[src/rtl/disp_pkg.sv]
// Shared types and the hex-to-7-segment lookup for the count display path.
// Exports: nibble_t (one hex digit), seg_t ({g,f,e,d,c,b,a}), SEG_BLANK and HEX_SEG_TABLE.
// Every segment pattern in this package is active-high. Output polarity is applied by the consumer.
package disp_pkg;

  typedef logic [3:0] nibble_t;
  typedef logic [6:0] seg_t;

  // All segments off (active-high view).
  localparam seg_t SEG_BLANK = 7'h00;

  // Standard hex glyphs 0-9, A, b, C, d, E, F in {g,f,e,d,c,b,a} order.
  localparam seg_t HEX_SEG_TABLE [16] = '{
    7'h3F, 7'h06, 7'h5B, 7'h4F,
    7'h66, 7'h6D, 7'h7D, 7'h07,
    7'h7F, 7'h6F, 7'h77, 7'h7C,
    7'h39, 7'h5E, 7'h79, 7'h71
  };

endpackage

[src/rtl/count_display_scan_hex_to_seg7.sv]
// Combinational hex digit to 7-segment decoder. The output is active-high.
// Ports: nib_i (hex digit in), seg_o (segments {g,f,e,d,c,b,a}, active-high).
// This block has no clock and no state.
module hex_to_seg7
  import disp_pkg::*;
(
  input  nibble_t nib_i,
  output seg_t    seg_o
);

  assign seg_o = HEX_SEG_TABLE[nib_i];

endmodule

[src/rtl/count_display_scan.sv]
// Count display stage. It keeps a NUM_DIGITS-deep history of changing counter values and
// scans that history onto a common-anode 7-segment display. Digit 0 shows the newest value.
// A wrap of the count from F to 0 lights the decimal point on digit 0.
// Ports: clk, rest (synchronous, active-high), cnt_i/cnt_valid_i (count in), freeze_i (hold the history),
//        seg_o/dp_o (segment outputs; polarity is set by SEG_ACTIVE_LOW), an_o (digit enables, active-low).
// Optional: define LEADING_ZERO_BLANK_EN to blank leading-zero digits above digit 0.
module count_display_scan
  import disp_pkg::*;
#(
  parameter int REFRESH_DIV    = 1000,
  parameter int NUM_DIGITS     = 4,
  parameter bit SEG_ACTIVE_LOW = 1'b1
) (
  input  logic                  clk,
  input  logic                  rest,
  input  logic [3:0]            cnt_i,
  input  logic                  cnt_valid_i,
  input  logic                  freeze_i,
  output logic [6:0]            seg_o,
  output logic                  dp_o,
  output logic [NUM_DIGITS-1:0] an_o
);

  localparam int PW = (REFRESH_DIV > 1) ? $clog2(REFRESH_DIV) : 1;
  localparam int SW = $clog2(NUM_DIGITS);
  localparam logic [PW-1:0] PRESC_MAX = PW'(REFRESH_DIV - 1);
  localparam logic [SW-1:0] SCAN_MAX  = SW'(NUM_DIGITS - 1);
  // Inactive output levels, which follow the segment polarity.
  localparam seg_t SEG_OFF = SEG_ACTIVE_LOW ? ~SEG_BLANK : SEG_BLANK;
  localparam logic DP_OFF  = SEG_ACTIVE_LOW;

  nibble_t                 hist_q [NUM_DIGITS];
  nibble_t                 hist_d [NUM_DIGITS];
  nibble_t                 last_q, last_d;
  logic                    wrap_q, wrap_d;
  logic [PW-1:0]           presc_q, presc_d;
  logic [SW-1:0]           scan_q, scan_d;
  logic [NUM_DIGITS-1:0]   an_q, an_d;
  seg_t                    seg_q, seg_d;
  logic                    dp_q, dp_d;

  logic                    capture;
  logic                    blank;
  nibble_t                 cur_nib;
  seg_t                    dec_seg;
  seg_t                    seg_act;
  logic                    dp_act;

  // Update the history and wrap flag. Repeated values and frozen cycles leave both unchanged.
  always_comb begin
    capture = cnt_valid_i && !freeze_i && (cnt_i != last_q);
    hist_d  = hist_q;
    last_d  = last_q;
    wrap_d  = wrap_q;
    if (capture) begin
      hist_d[0] = cnt_i;
      for (int k = 1; k < NUM_DIGITS; k++) begin
        hist_d[k] = hist_q[k-1];
      end
      last_d = cnt_i;
      wrap_d = (last_q == 4'hF) && (cnt_i == 4'h0);
    end
  end

  // Refresh prescaler and scan index.
  always_comb begin
    presc_d = presc_q + 1'b1;
    scan_d  = scan_q;
    if (presc_q == PRESC_MAX) begin
      presc_d = '0;
      scan_d  = (scan_q == SCAN_MAX) ? '0 : scan_q + 1'b1;
    end
  end

  // Output values are built from next-state values. An output register then changes in the
  // same cycle as the scan index. A capture shows up on the digit being scanned right away.
  assign cur_nib = hist_d[scan_d];

  hex_to_seg7 u_dec (
    .nib_i (cur_nib),
    .seg_o (dec_seg)
  );

`ifdef LEADING_ZERO_BLANK_EN
  // A digit above 0 is blank when it and every digit above it hold zero.
  always_comb begin
    blank = (scan_d != '0);
    for (int j = 0; j < NUM_DIGITS; j++) begin
      if (j >= int'(scan_d) && hist_d[j] != 4'h0) begin
        blank = 1'b0;
      end
    end
  end
`else
  assign blank = 1'b0;
`endif

  always_comb begin
    an_d         = '1;
    an_d[scan_d] = 1'b0;
    seg_act      = blank ? SEG_BLANK : dec_seg;
    dp_act       = !blank && (scan_d == '0) && wrap_d;
    seg_d        = SEG_ACTIVE_LOW ? ~seg_act : seg_act;
    dp_d         = SEG_ACTIVE_LOW ? ~dp_act : dp_act;
  end

  always_ff @(posedge clk) begin
    if (rest) begin
      for (int k = 0; k < NUM_DIGITS; k++) begin
        hist_q[k] <= '0;
      end
      last_q  <= '0;
      wrap_q  <= 1'b0;
      presc_q <= '0;
      scan_q  <= '0;
      an_q    <= '1;
      seg_q   <= SEG_OFF;
      dp_q    <= DP_OFF;
    end else begin
      hist_q  <= hist_d;
      last_q  <= last_d;
      wrap_q  <= wrap_d;
      presc_q <= presc_d;
      scan_q  <= scan_d;
      an_q    <= an_d;
      seg_q   <= seg_d;
      dp_q    <= dp_d;
    end
  end

  assign an_o  = an_q;
  assign seg_o = seg_q;
  assign dp_o  = dp_q;

endmodule

[config.mk]
export PLATFORM = asap7
export DESIGN_NAME = count_display_scan
export DESIGN_NICKNAME = d
export VERILOG_FILES = /design/src/rtl/disp_pkg.sv /design/src/rtl/count_display_scan_hex_to_seg7.sv /design/src/rtl/count_display_scan.sv
export SDC_FILE = /design/constraint.sdc
export NUM_CORES = 1
export LEC_CHECK = 0
export BUFFER_PORTS_ARGS = -buffer_cell BUFx2_ASAP7_75t_R
export CAP_MARGIN = 10
export CORE_UTILIZATION = 40
export CORNER = BC
export CTS_CLUSTER_DIAMETER = 40
export DETAILED_ROUTE_END_ITERATION = 10
export MAX_ROUTING_LAYER = M5
export PLACE_DENSITY_LB_ADDON = 0.3
export RECOVER_POWER = 100
export SLEW_MARGIN = 20
export SYNTH_ARGS = -nofsm -noshare
export SYNTH_HDL_FRONTEND = slang
export SYNTH_SLANG_ARGS = --single-unit
[constraint.sdc]
# times in ps, capacitances in fF
create_clock -name clk -period 350 [get_ports clk]
set_clock_uncertainty 5 [all_clocks]
set_input_delay 70 -clock clk [delete_from_list [all_inputs] [get_ports clk]]
set_output_delay 70 -clock clk [all_outputs]
set_load 0.5 [all_outputs]
==> results of run 1 <==
[sequential cells by signal, indices dropped and copies added (netlist names)]
signal and count:
hist_q 16, dp_o 1, seg_o 7, last_q 4
an_o 4, presc_q 10, scan_q 2, wrap_q 1
[area by class of cell]
class,count,area share [%]
well taps,68,5.107
multi-input cells,186,50.69
repair buffers,24,4.619
clock buffers,8,2.140
flip-flops and latches,45,33.80
inverters,32,3.643
[worst reg2reg max path: cells and delay by family (launching register included)]
family          cells  stage delay (ps)
xor+xnor            1               46
flops               1               53
compound gates      1               20
simple gates        6              180
[power groups by stage]
stage / logic [W] / registers (W) / clock network [W]
final: 0.0000972 / 0.000215 / 0.000115
after global routing: 0.000102 / 0.000216 / 0.000122
after global placement: 0.0000976 / 0.000223 / 0
after floorplan: 0.0000869 / 0.000222 / 0
after CTS: 0.0000980 / 0.000216 / 0.000117
after detailed placement: 0.0000978 / 0.000223 / 0
[routing by layer]
metal	up-vias	wire length, µm	track usage (%)
M1	1013	-	-
M2	1302	266	13.29
M3	80	289	10.91
M4	11	26	1.413
M5	0	10	1.493
M6	0	0	-
M7	-	0	-
[layout by cell type, fill, tap and decap left out, types with 6 or more instances in the layout]
cell type	count
DFFHQNx1	45
AND3x1	33
INVx1	31
BUFx2	26
OR4x1	24
OA21x2	19
OR3x1	18
AND4x1	12
AND2x2	11
XOR2x2	8
NAND2x1	8
AO21x1	8
NOR3x1	8
XNOR2x2	6
[stage by stage]
stage	cell area, µm²	cells
global placement	38.08	355
floorplan	35.81	281
finish	38.83	363
global route	38.83	363
detailed placement	38.08	355
CTS	38.91	363
[how the worst min path moves through the flow]
stage	start	endpoint	slack, ps	cells after the start
finish	scan_q[1]	an_o[1]	33	1
global route	scan_q[1]	an_o[1]	35	1
CTS	scan_q[1]	an_o[1]	33	1
detailed placement	scan_q[1]	an_o[1]	35	1
global placement	scan_q[1]	an_o[1]	35	1
floorplan	scan_q[1]	an_o[1]	34	1
[cell families after synthesis]
group	share of synthesized area [%]
flops	36.64
buf+inv	8.388
simple gates	34.77
fa+ha+maj	0.3664
compound gates	12.58
xor+xnor	7.248
==> flow_summary.ini, run 1 <==
[finish]
nets = 302
drive_gt1_share_pct = 30.17
num_antenna_cells = 0
multiInputGateArea_um2 = 19.68
final.fill_count = 440
finish.utilization_pct = 45.01
syn2layout_area_growth_pct = 8.430
regArea_um2 = 13.12

[sta]
rsz0062_at_grt = no
fin_hold_ws_ps = 33.46
max_freq_ghz = 3.210
min_period_over_period_pct = 89.00
tightest_slew_ps = 88.70
fin_crit_ps = 311.5
fin_setup_tns_ps = 0
final_max_slew_viol_count = 0
hold_viol_final = 0
slew_headroom_pct = 72.28
setup_viol = 0
fin_ws_ps = 38.50

[clock_network]
cts_setup_buffers = 0
cts.clk_slew.worst_paths_ps = 30
cts_resized = 0
cts_root_buffer = BUFx2
cts_sinks = 45
clockBufferDepth = 2
holdBufCountCts = 0
clk_latency_ps = 41
cts.htree.levels = 2
cts_tree = done
cts_buffers = 5

[placed_design]
routabilityCongestion = 0.5861
pre_cts_ws_ps = 29.30
io_buffers = 19
detailed_place_hpwl_um = 409.8

[worst_setup_path]
critPathRequiredTime_ps = 378
crit_buf_inv = 0
critPathCapture = seg_o[1]
crit_chain = OR3x1, OR5x1, XOR2x2, AND4x1, OR4x1, AND2x2, OR2x2, AO221x1
r2r-end = seg_o[1]
worstSetupEndpointType = flip-flop
reg2reg_from = presc_q[0]
r2r.worst_path.cells = 8
critPathArrivalTime_ps = 339
crit_start = presc_q[0]
crit_path_start_kind = flip-flop
slowest_delay_ps = 53
cp_max_fo = 15
path_depth = 8
crit_family = simple AND/OR/NAND/NOR gates
crit_slowest_cell = DFFHQNx1
reg2reg_slack_ps = 39
crit_type = reg -> reg

[pwr]
clkPwrFrac_pct = 27.0
p_per_area_mw_per_mm2 = 11020
intPower_w = 0.0003114
p_seq_share_pct = 50.3
power.leakage_nw = 24.20
power_switching_w = 0.0001165
comb_power_share_pct = 22.7
swShare_pct = 27.23
p_total_w = 0.0004280
ir_worst_vdd_mv = 2.325

[die]
start_util_pct = 41.51
core_um2 = 86.26
fp.dieH_um = 11.46
die_w_um = 11.46
ios = 20
die_area_um2 = 131.4
rows = 34

[yosys]
yosysWarnings = 1
yosysTopAreaCell = DFFHQNx1
syn_inst = 281
avgSynthCellArea_um2 = 0.1274
synth_top_area_share_pct = 36.64
ys_top_cells_by_count = DFFHQNx1, AND3x1, INVx1
synthTopCellsByArea = DFFHQNx1, AND3x1, OR4x1
syn_area_um2 = 35.81
ys_ff_latch = 45
syn_nets = 289
ys_async_sr_fraction_pct = 0
synth_cell_types = 27
yosys_most_used_dff = DFFHQNx1
yosysSeqAreaShare_pct = 36.64
synth.most_common_cell = DFFHQNx1

[drt]
vias = 2406
wl_um = 592
viasPerCell = 6.628
post_drt_wl_per_cell_um = 1.631
drcViolationCount = 0
drt_iter0_drc = 100
ant_nets = 0
firstDrtPassIters = 3

[run_status]
outcome = complete, no violations

[global_routing]
grt_max_degree = 27
track_usage_pct = 7.257
grt_overflow = 0
grt_first_pass_wirelength_um = 980
grt_pass1_vias = 2245

[min_path]
hold_class = reg -> reg

[job]
maxCapViolCount = 0
Note: power is estimated with default switching activity, not from simulation.
==> run 2: changes to the inputs <==
--- a/config.mk
+++ b/config.mk
@@ -5,15 +5,15 @@
 export SDC_FILE = /design/constraint.sdc
 export NUM_CORES = 1
 export LEC_CHECK = 0
+export ABC_CLOCK_PERIOD_IN_PS = 350
 export BUFFER_PORTS_ARGS = -buffer_cell BUFx2_ASAP7_75t_R
 export CAP_MARGIN = 10
-export CORE_UTILIZATION = 40
+export CORE_UTILIZATION = 45
 export CORNER = BC
 export CTS_CLUSTER_DIAMETER = 40
 export DETAILED_ROUTE_END_ITERATION = 10
 export MAX_ROUTING_LAYER = M5
 export PLACE_DENSITY_LB_ADDON = 0.3
-export RECOVER_POWER = 100
 export SLEW_MARGIN = 20
 export SYNTH_ARGS = -nofsm -noshare
 export SYNTH_HDL_FRONTEND = slang
==> flow_summary.ini, run 2 (synthesis gave the netlist of run 1 again) <==
[worst_setup_path]
crit_type = reg -> reg
reg2reg_slack_ps = 40
critPathArrivalTime_ps = 336
worstSetupEndpointType = flip-flop
cp_max_fo = 15
crit_path_start_kind = flip-flop
critPathRequiredTime_ps = 377

[job]
maxCapViolCount = 0

[clock_network]
cts_buffers = 5
holdBufCountCts = 0
cts.clk_slew.worst_paths_ps = 28
cts_sinks = 45
cts.htree.levels = 2
cts_setup_buffers = 0
cts_root_buffer = BUFx2
clockBufferDepth = 2
cts_resized = 0
cts_tree = done
clk_latency_ps = 40

[drt]
ant_nets = 0
dr_wl_m4_um = 38
drcViolationCount = 0
viasPerCell = 6.773
firstDrtPassIters = 2
m2_length_um = 255
vias = 2418
drt_iter0_drc = 58
post_drt_wl_per_cell_um = 1.644
wl_um = 587
wl_m3_um = 286

[pwr]
power.leakage_nw = 24.25
p_per_area_mw_per_mm2 = 10650
ir_worst_vdd_mv = 2.265

[finish]
drive_gt1_share_pct = 29.69
regMostFlops = hist_q
syn2layout_area_growth_pct = 7.697
largest_reg_flops = 16
num_antenna_cells = 0
final_area_um2 = 38.56
nets = 302
final.fill_count = 410
final_common_cell = DFFHQNx1
mostFrequentLayoutCells = DFFHQNx1, AND3x1, INVx1, OR4x1, BUFx2

[min_path]
hold_class = reg -> reg

[placed_design]
routabilityCongestion = 0.5366
io_buffers = 19
pre_cts_ws_ps = 30.72
detailed_place_hpwl_um = 408.8
place_area_um2 = 37.97

[sta]
hold_viol_final = 0
fin_ws_ps = 40.20
tightest_slew_ps = 85.32
slew_headroom_pct = 73.34
fin_crit_ps = 309.8
rsz0062_at_grt = no
min_period_over_period_pct = 88.51
max_freq_ghz = 3.228
fin_setup_tns_ps = 0
final_max_slew_viol_count = 0
setup_viol = 0

[global_routing]
grt_overflow = 0
grt_max_degree = 27
track_usage_pct = 7.781
grt_pass1_vias = 2152
grt_first_pass_wirelength_um = 970

[die]
die_w_um = 10.92
start_util_pct = 46.80
die_area_um2 = 119.2
core_um2 = 76.52
rows = 32
ios = 20
fp.dieH_um = 10.92

[run_status]
outcome = complete, no violations
## run 2: metrics by stage
step	std cells	power [W]	util [%]	hold WS [ps]
2_1_floorplan	281	0.0003089	-	33.51
3_3_place_gp	351	0.0003202	49.62	34.68
3_5_place_dp	351	0.0003207	49.62	34.97
4_1_cts	357	0.0004126	50.40	33.57
5_1_grt	357	0.0004226	50.40	35.88
6_report	357	0.0004108	50.40	33.52
## run 2: worst max-delay path, stage by stage (launching register included)
cell and delay [ps]:
DFFHQNx1 52, OR3x1 33, OR5x1 44, XOR2x2 47
AND4x1 27, OR4x1 32, AND2x2 24, OR2x2 14
AO221x1 20
## run 2: metal layers
metal / global-route usage [%] / vias to the layer above / share of wire, %
M1: - / 1011 / -
M7: - / - / 0
M2: 14.86 / 1287 / 43
M3: 11.55 / 106 / 49
M5: 1.242 / 0 / 1.4
M6: - / 0 / 0
M4: 1.462 / 14 / 6.5
## run 2: path summary, 6_finish.rpt
path / startpoint / end / cells after the start
worst max register to register: presc_q[0] / seg_o[1] / 8
worst max-delay path: presc_q[0] / seg_o[1] / 8
worst min-delay path: scan_q[1] / an_o[1] / 1
worst min register to register: scan_q[1] / an_o[1] / 1
## run 2: cell type report
class	instances	area [µm²]	area share, %
Tap cell	64	1.866	4.839
Inverter	32	1.414	3.667
Sequential cell	45	13.12	34.03
Timing Repair Buffer	24	1.881	4.877
Clock buffer	6	0.5978	1.550
Multi-Input combinational cell	186	19.68	51.04
## run 2: power by group
group / leakage (nW) / internal (W) / switching (W)
logic: 16.8 / 0.0000518 / 0.0000461
clock network: 0.446 / 0.0000388 / 0.0000587
registers: 7.03 / 0.000208 / 0.00000775
==> run 3: changes to the inputs <==
--- a/config.mk
+++ b/config.mk
@@ -17,4 +17,6 @@
 export SLEW_MARGIN = 20
 export SYNTH_ARGS = -nofsm -noshare
 export SYNTH_HDL_FRONTEND = slang
+export SYNTH_HIERARCHICAL = 1
+export SYNTH_MINIMUM_KEEP_SIZE = 0
 export SYNTH_SLANG_ARGS = --single-unit
==> flow_summary.ini, run 3 <==
[yosys]
syn_nets = 255
yosysTopAreaCell = DFFHQNx1
synthTopCellsByArea = DFFHQNx1, NAND2x1, OA211x2
synth_cell_types = 37
ys_ff_latch = 45
synth.most_common_cell = DFFHQNx1
yosys_most_used_dff = DFFHQNx1
ys_async_sr_fraction_pct = 0
syn_inst = 247
syn_area_um2 = 32.95
yosysWarnings = 33
yosysSeqAreaShare_pct = 39.82
synth_top_area_share_pct = 39.82
avgSynthCellArea_um2 = 0.1334
ys_top_cells_by_count = DFFHQNx1, INVx1, NAND2x1

[drt]
firstDrtPassIters = 4
post_drt_wl_per_cell_um = 1.378
drt_iter0_drc = 55
wl_um = 467
viasPerCell = 6.150
ant_nets = 0
dr_wl_m4_um = 26
drcViolationCount = 0
wl_m3_um = 226
vias = 2085
m2_length_um = 205

[min_path]
hold_class = reg -> reg

[placed_design]
detailed_place_hpwl_um = 353.5
io_buffers = 19
routabilityCongestion = 0.5719
dpl.cell_count = 331

[pwr]
p_per_area_mw_per_mm2 = 11710
power.leakage_nw = 23.07
clkPwrFrac_pct = 30.3
swShare_pct = 27.06
p_seq_share_pct = 49.6
intPower_w = 0.0003180
comb_power_share_pct = 20.2
p_total_w = 0.0004360
power_switching_w = 0.0001180
ir_worst_vdd_mv = 3.148

[finish]
nets = 284
regArea_um2 = 13.12
num_antenna_cells = 0
final_common_cell = DFFHQNx1
regMostFlops = hist_q
multiInputGateArea_um2 = 16.77
drive_gt1_share_pct = 36.82
largest_reg_flops = 16
syn2layout_area_growth_pct = 13.01
final.fill_count = 367
mostFrequentLayoutCells = DFFHQNx1, INVx1, NAND2x1, BUFx2, OA211x2
post_layout_nonfiller_instances = 339

[die]
core_um2 = 70.96
fp.dieH_um = 10.56
ios = 20
rows = 31
die_area_um2 = 111.5
start_util_pct = 46.44
die_w_um = 10.56

[global_routing]
grt_first_pass_wirelength_um = 803
grt_pass1_vias = 1906
grt_max_degree = 39
track_usage_pct = 7.071
grt_overflow = 0

[sta]
rsz0062_at_grt = no
max_freq_ghz = 2.931
slew_headroom_pct = 75.33
fin_setup_tns_ps = 0
setup_viol = 0
final_max_slew_viol_count = 0
fin_crit_ps = 341.2
tightest_slew_ps = 78.94
min_period_over_period_pct = 97.48
hold_viol_final = 0

[worst_setup_path]
critPathCapture = seg_o[3]
r2r-end = seg_o[3]
critPathArrivalTime_ps = 369
crit_type = reg -> reg
reg2reg_slack_ps = 9
r2r.worst_path.cells = 10
crit_chain = OR5x1, OR4x2, XNOR2x1, XNOR2x2, AO221x1, AO221x2, OR2x6, OA211x2, AO221x2, NAND2x1
cpMostUsedCell = AO221x2
crit_path_start_kind = flip-flop
cp_max_fo = 8
crit_start = presc_q[2]
crit_family = simple AND/OR/NAND/NOR gates
critPathRequiredTime_ps = 377
path_depth = 10
reg2reg_from = presc_q[2]
worstSetupEndpointType = flip-flop
slowest_delay_ps = 48
crit_buf_inv = 0
crit_slowest_cell = DFFHQNx1

[clock_network]
cts_setup_buffers = 0
cts_root_buffer = BUFx2
cts.clk_slew.worst_paths_ps = 34
cts_buffers = 5
clk_latency_ps = 42
cts_resized = 0
cts.htree.levels = 2
cts_sinks = 45
clockBufferDepth = 2
holdBufCountCts = 0
cts_tree = done

[run_status]
outcome = complete, no violations

[job]
maxCapViolCount = 0
run 3: cell types whose count changed after synthesis, moves of 6 or more:
cell     delta
OA211x2    +15
INVx1       +7
OA21x2     -14
NOR2x1      +8
AND4x1     -10
NAND2x1    +23
AND3x1     -21
NOR3x1      -6
AO21x1      -7
OR3x1      -10
OR4x1      -22
run 3: cells by family (layout without fill, tap and decap cells):
group	count (synthesis)	after routing	share of synthesized area [%]
adders and majority gates	1	1	0.3982
xor gates and xnor gates	10	10	4.912
DFF	45	45	39.82
AOI/OAI and AO/OA	47	47	18.58
buffers and inverters	51	81	9.292
and+or+nand+nor	93	93	26.99
run 3: metrics by stage:
stage	worst slack [ps]	instance area [µm²]	hold slack, ps	utilization, %
after floorplan	17.32	32.95	34.13	-
after global placement	3.666	36.26	35.47	51.10
after detailed placement	0.4615	36.26	35.33	51.10
after CTS	10.09	37.24	37.51	52.48
after global routing	3.124	37.24	39.88	52.48
final	8.817	37.24	37.03	52.48
run 3: cell type report:
class,count,share of cell area [%]
clock buffer,6,2.153
clock inverter,2,0.4699
timing repair buffer,35,7.792
inverter,38,4.464
tap,62,4.855
sequential,45,35.24
multi-input combinational,151,45.03
run 3: per-layer routing:
layer | global-route usage, % | part of all wire, %
M3 | 10.77 | 48
M7 | - | 0
M2 | 12.43 | 44
M5 | 1.482 | 1.7
M6 | - | 0
M4 | 1.716 | 5.6
run 3: worst min-delay path by stage:
stage | start | to | slack (ps) | depth (start not counted)
6_report | hist_q[13] | hist_q[13] | 37 | 1
5_1_grt | hist_q[13] | hist_q[13] | 40 | 1
4_1_cts | hist_q[13] | hist_q[13] | 38 | 1
3_5_place_dp | hist_q[13] | hist_q[13] | 35 | 1
3_3_place_gp | hist_q[13] | hist_q[13] | 35 | 1
2_1_floorplan | hist_q[12] | hist_q[12] | 34 | 1
run 3: power groups by stage:
| stage | clock network [W] | registers [W] | logic, W |
|---|---|---|---|
| 2_1_floorplan | 0 | 0.000223 | 0.0000734 |
| 6_report | 0.000132 | 0.000216 | 0.0000880 |
| 4_1_cts | 0.000133 | 0.000216 | 0.0000883 |
| 3_3_place_gp | 0 | 0.000223 | 0.0000877 |
| 5_1_grt | 0.000138 | 0.000217 | 0.0000922 |
| 3_5_place_dp | 0 | 0.000223 | 0.0000881 |
run 3: worst register-to-register path, delay by kind of cell, from the launching register on:
family	cells	stage delay, ps
xor+xnor	2	69
compound gates	4	102
flops	1	48
simple gates	4	108
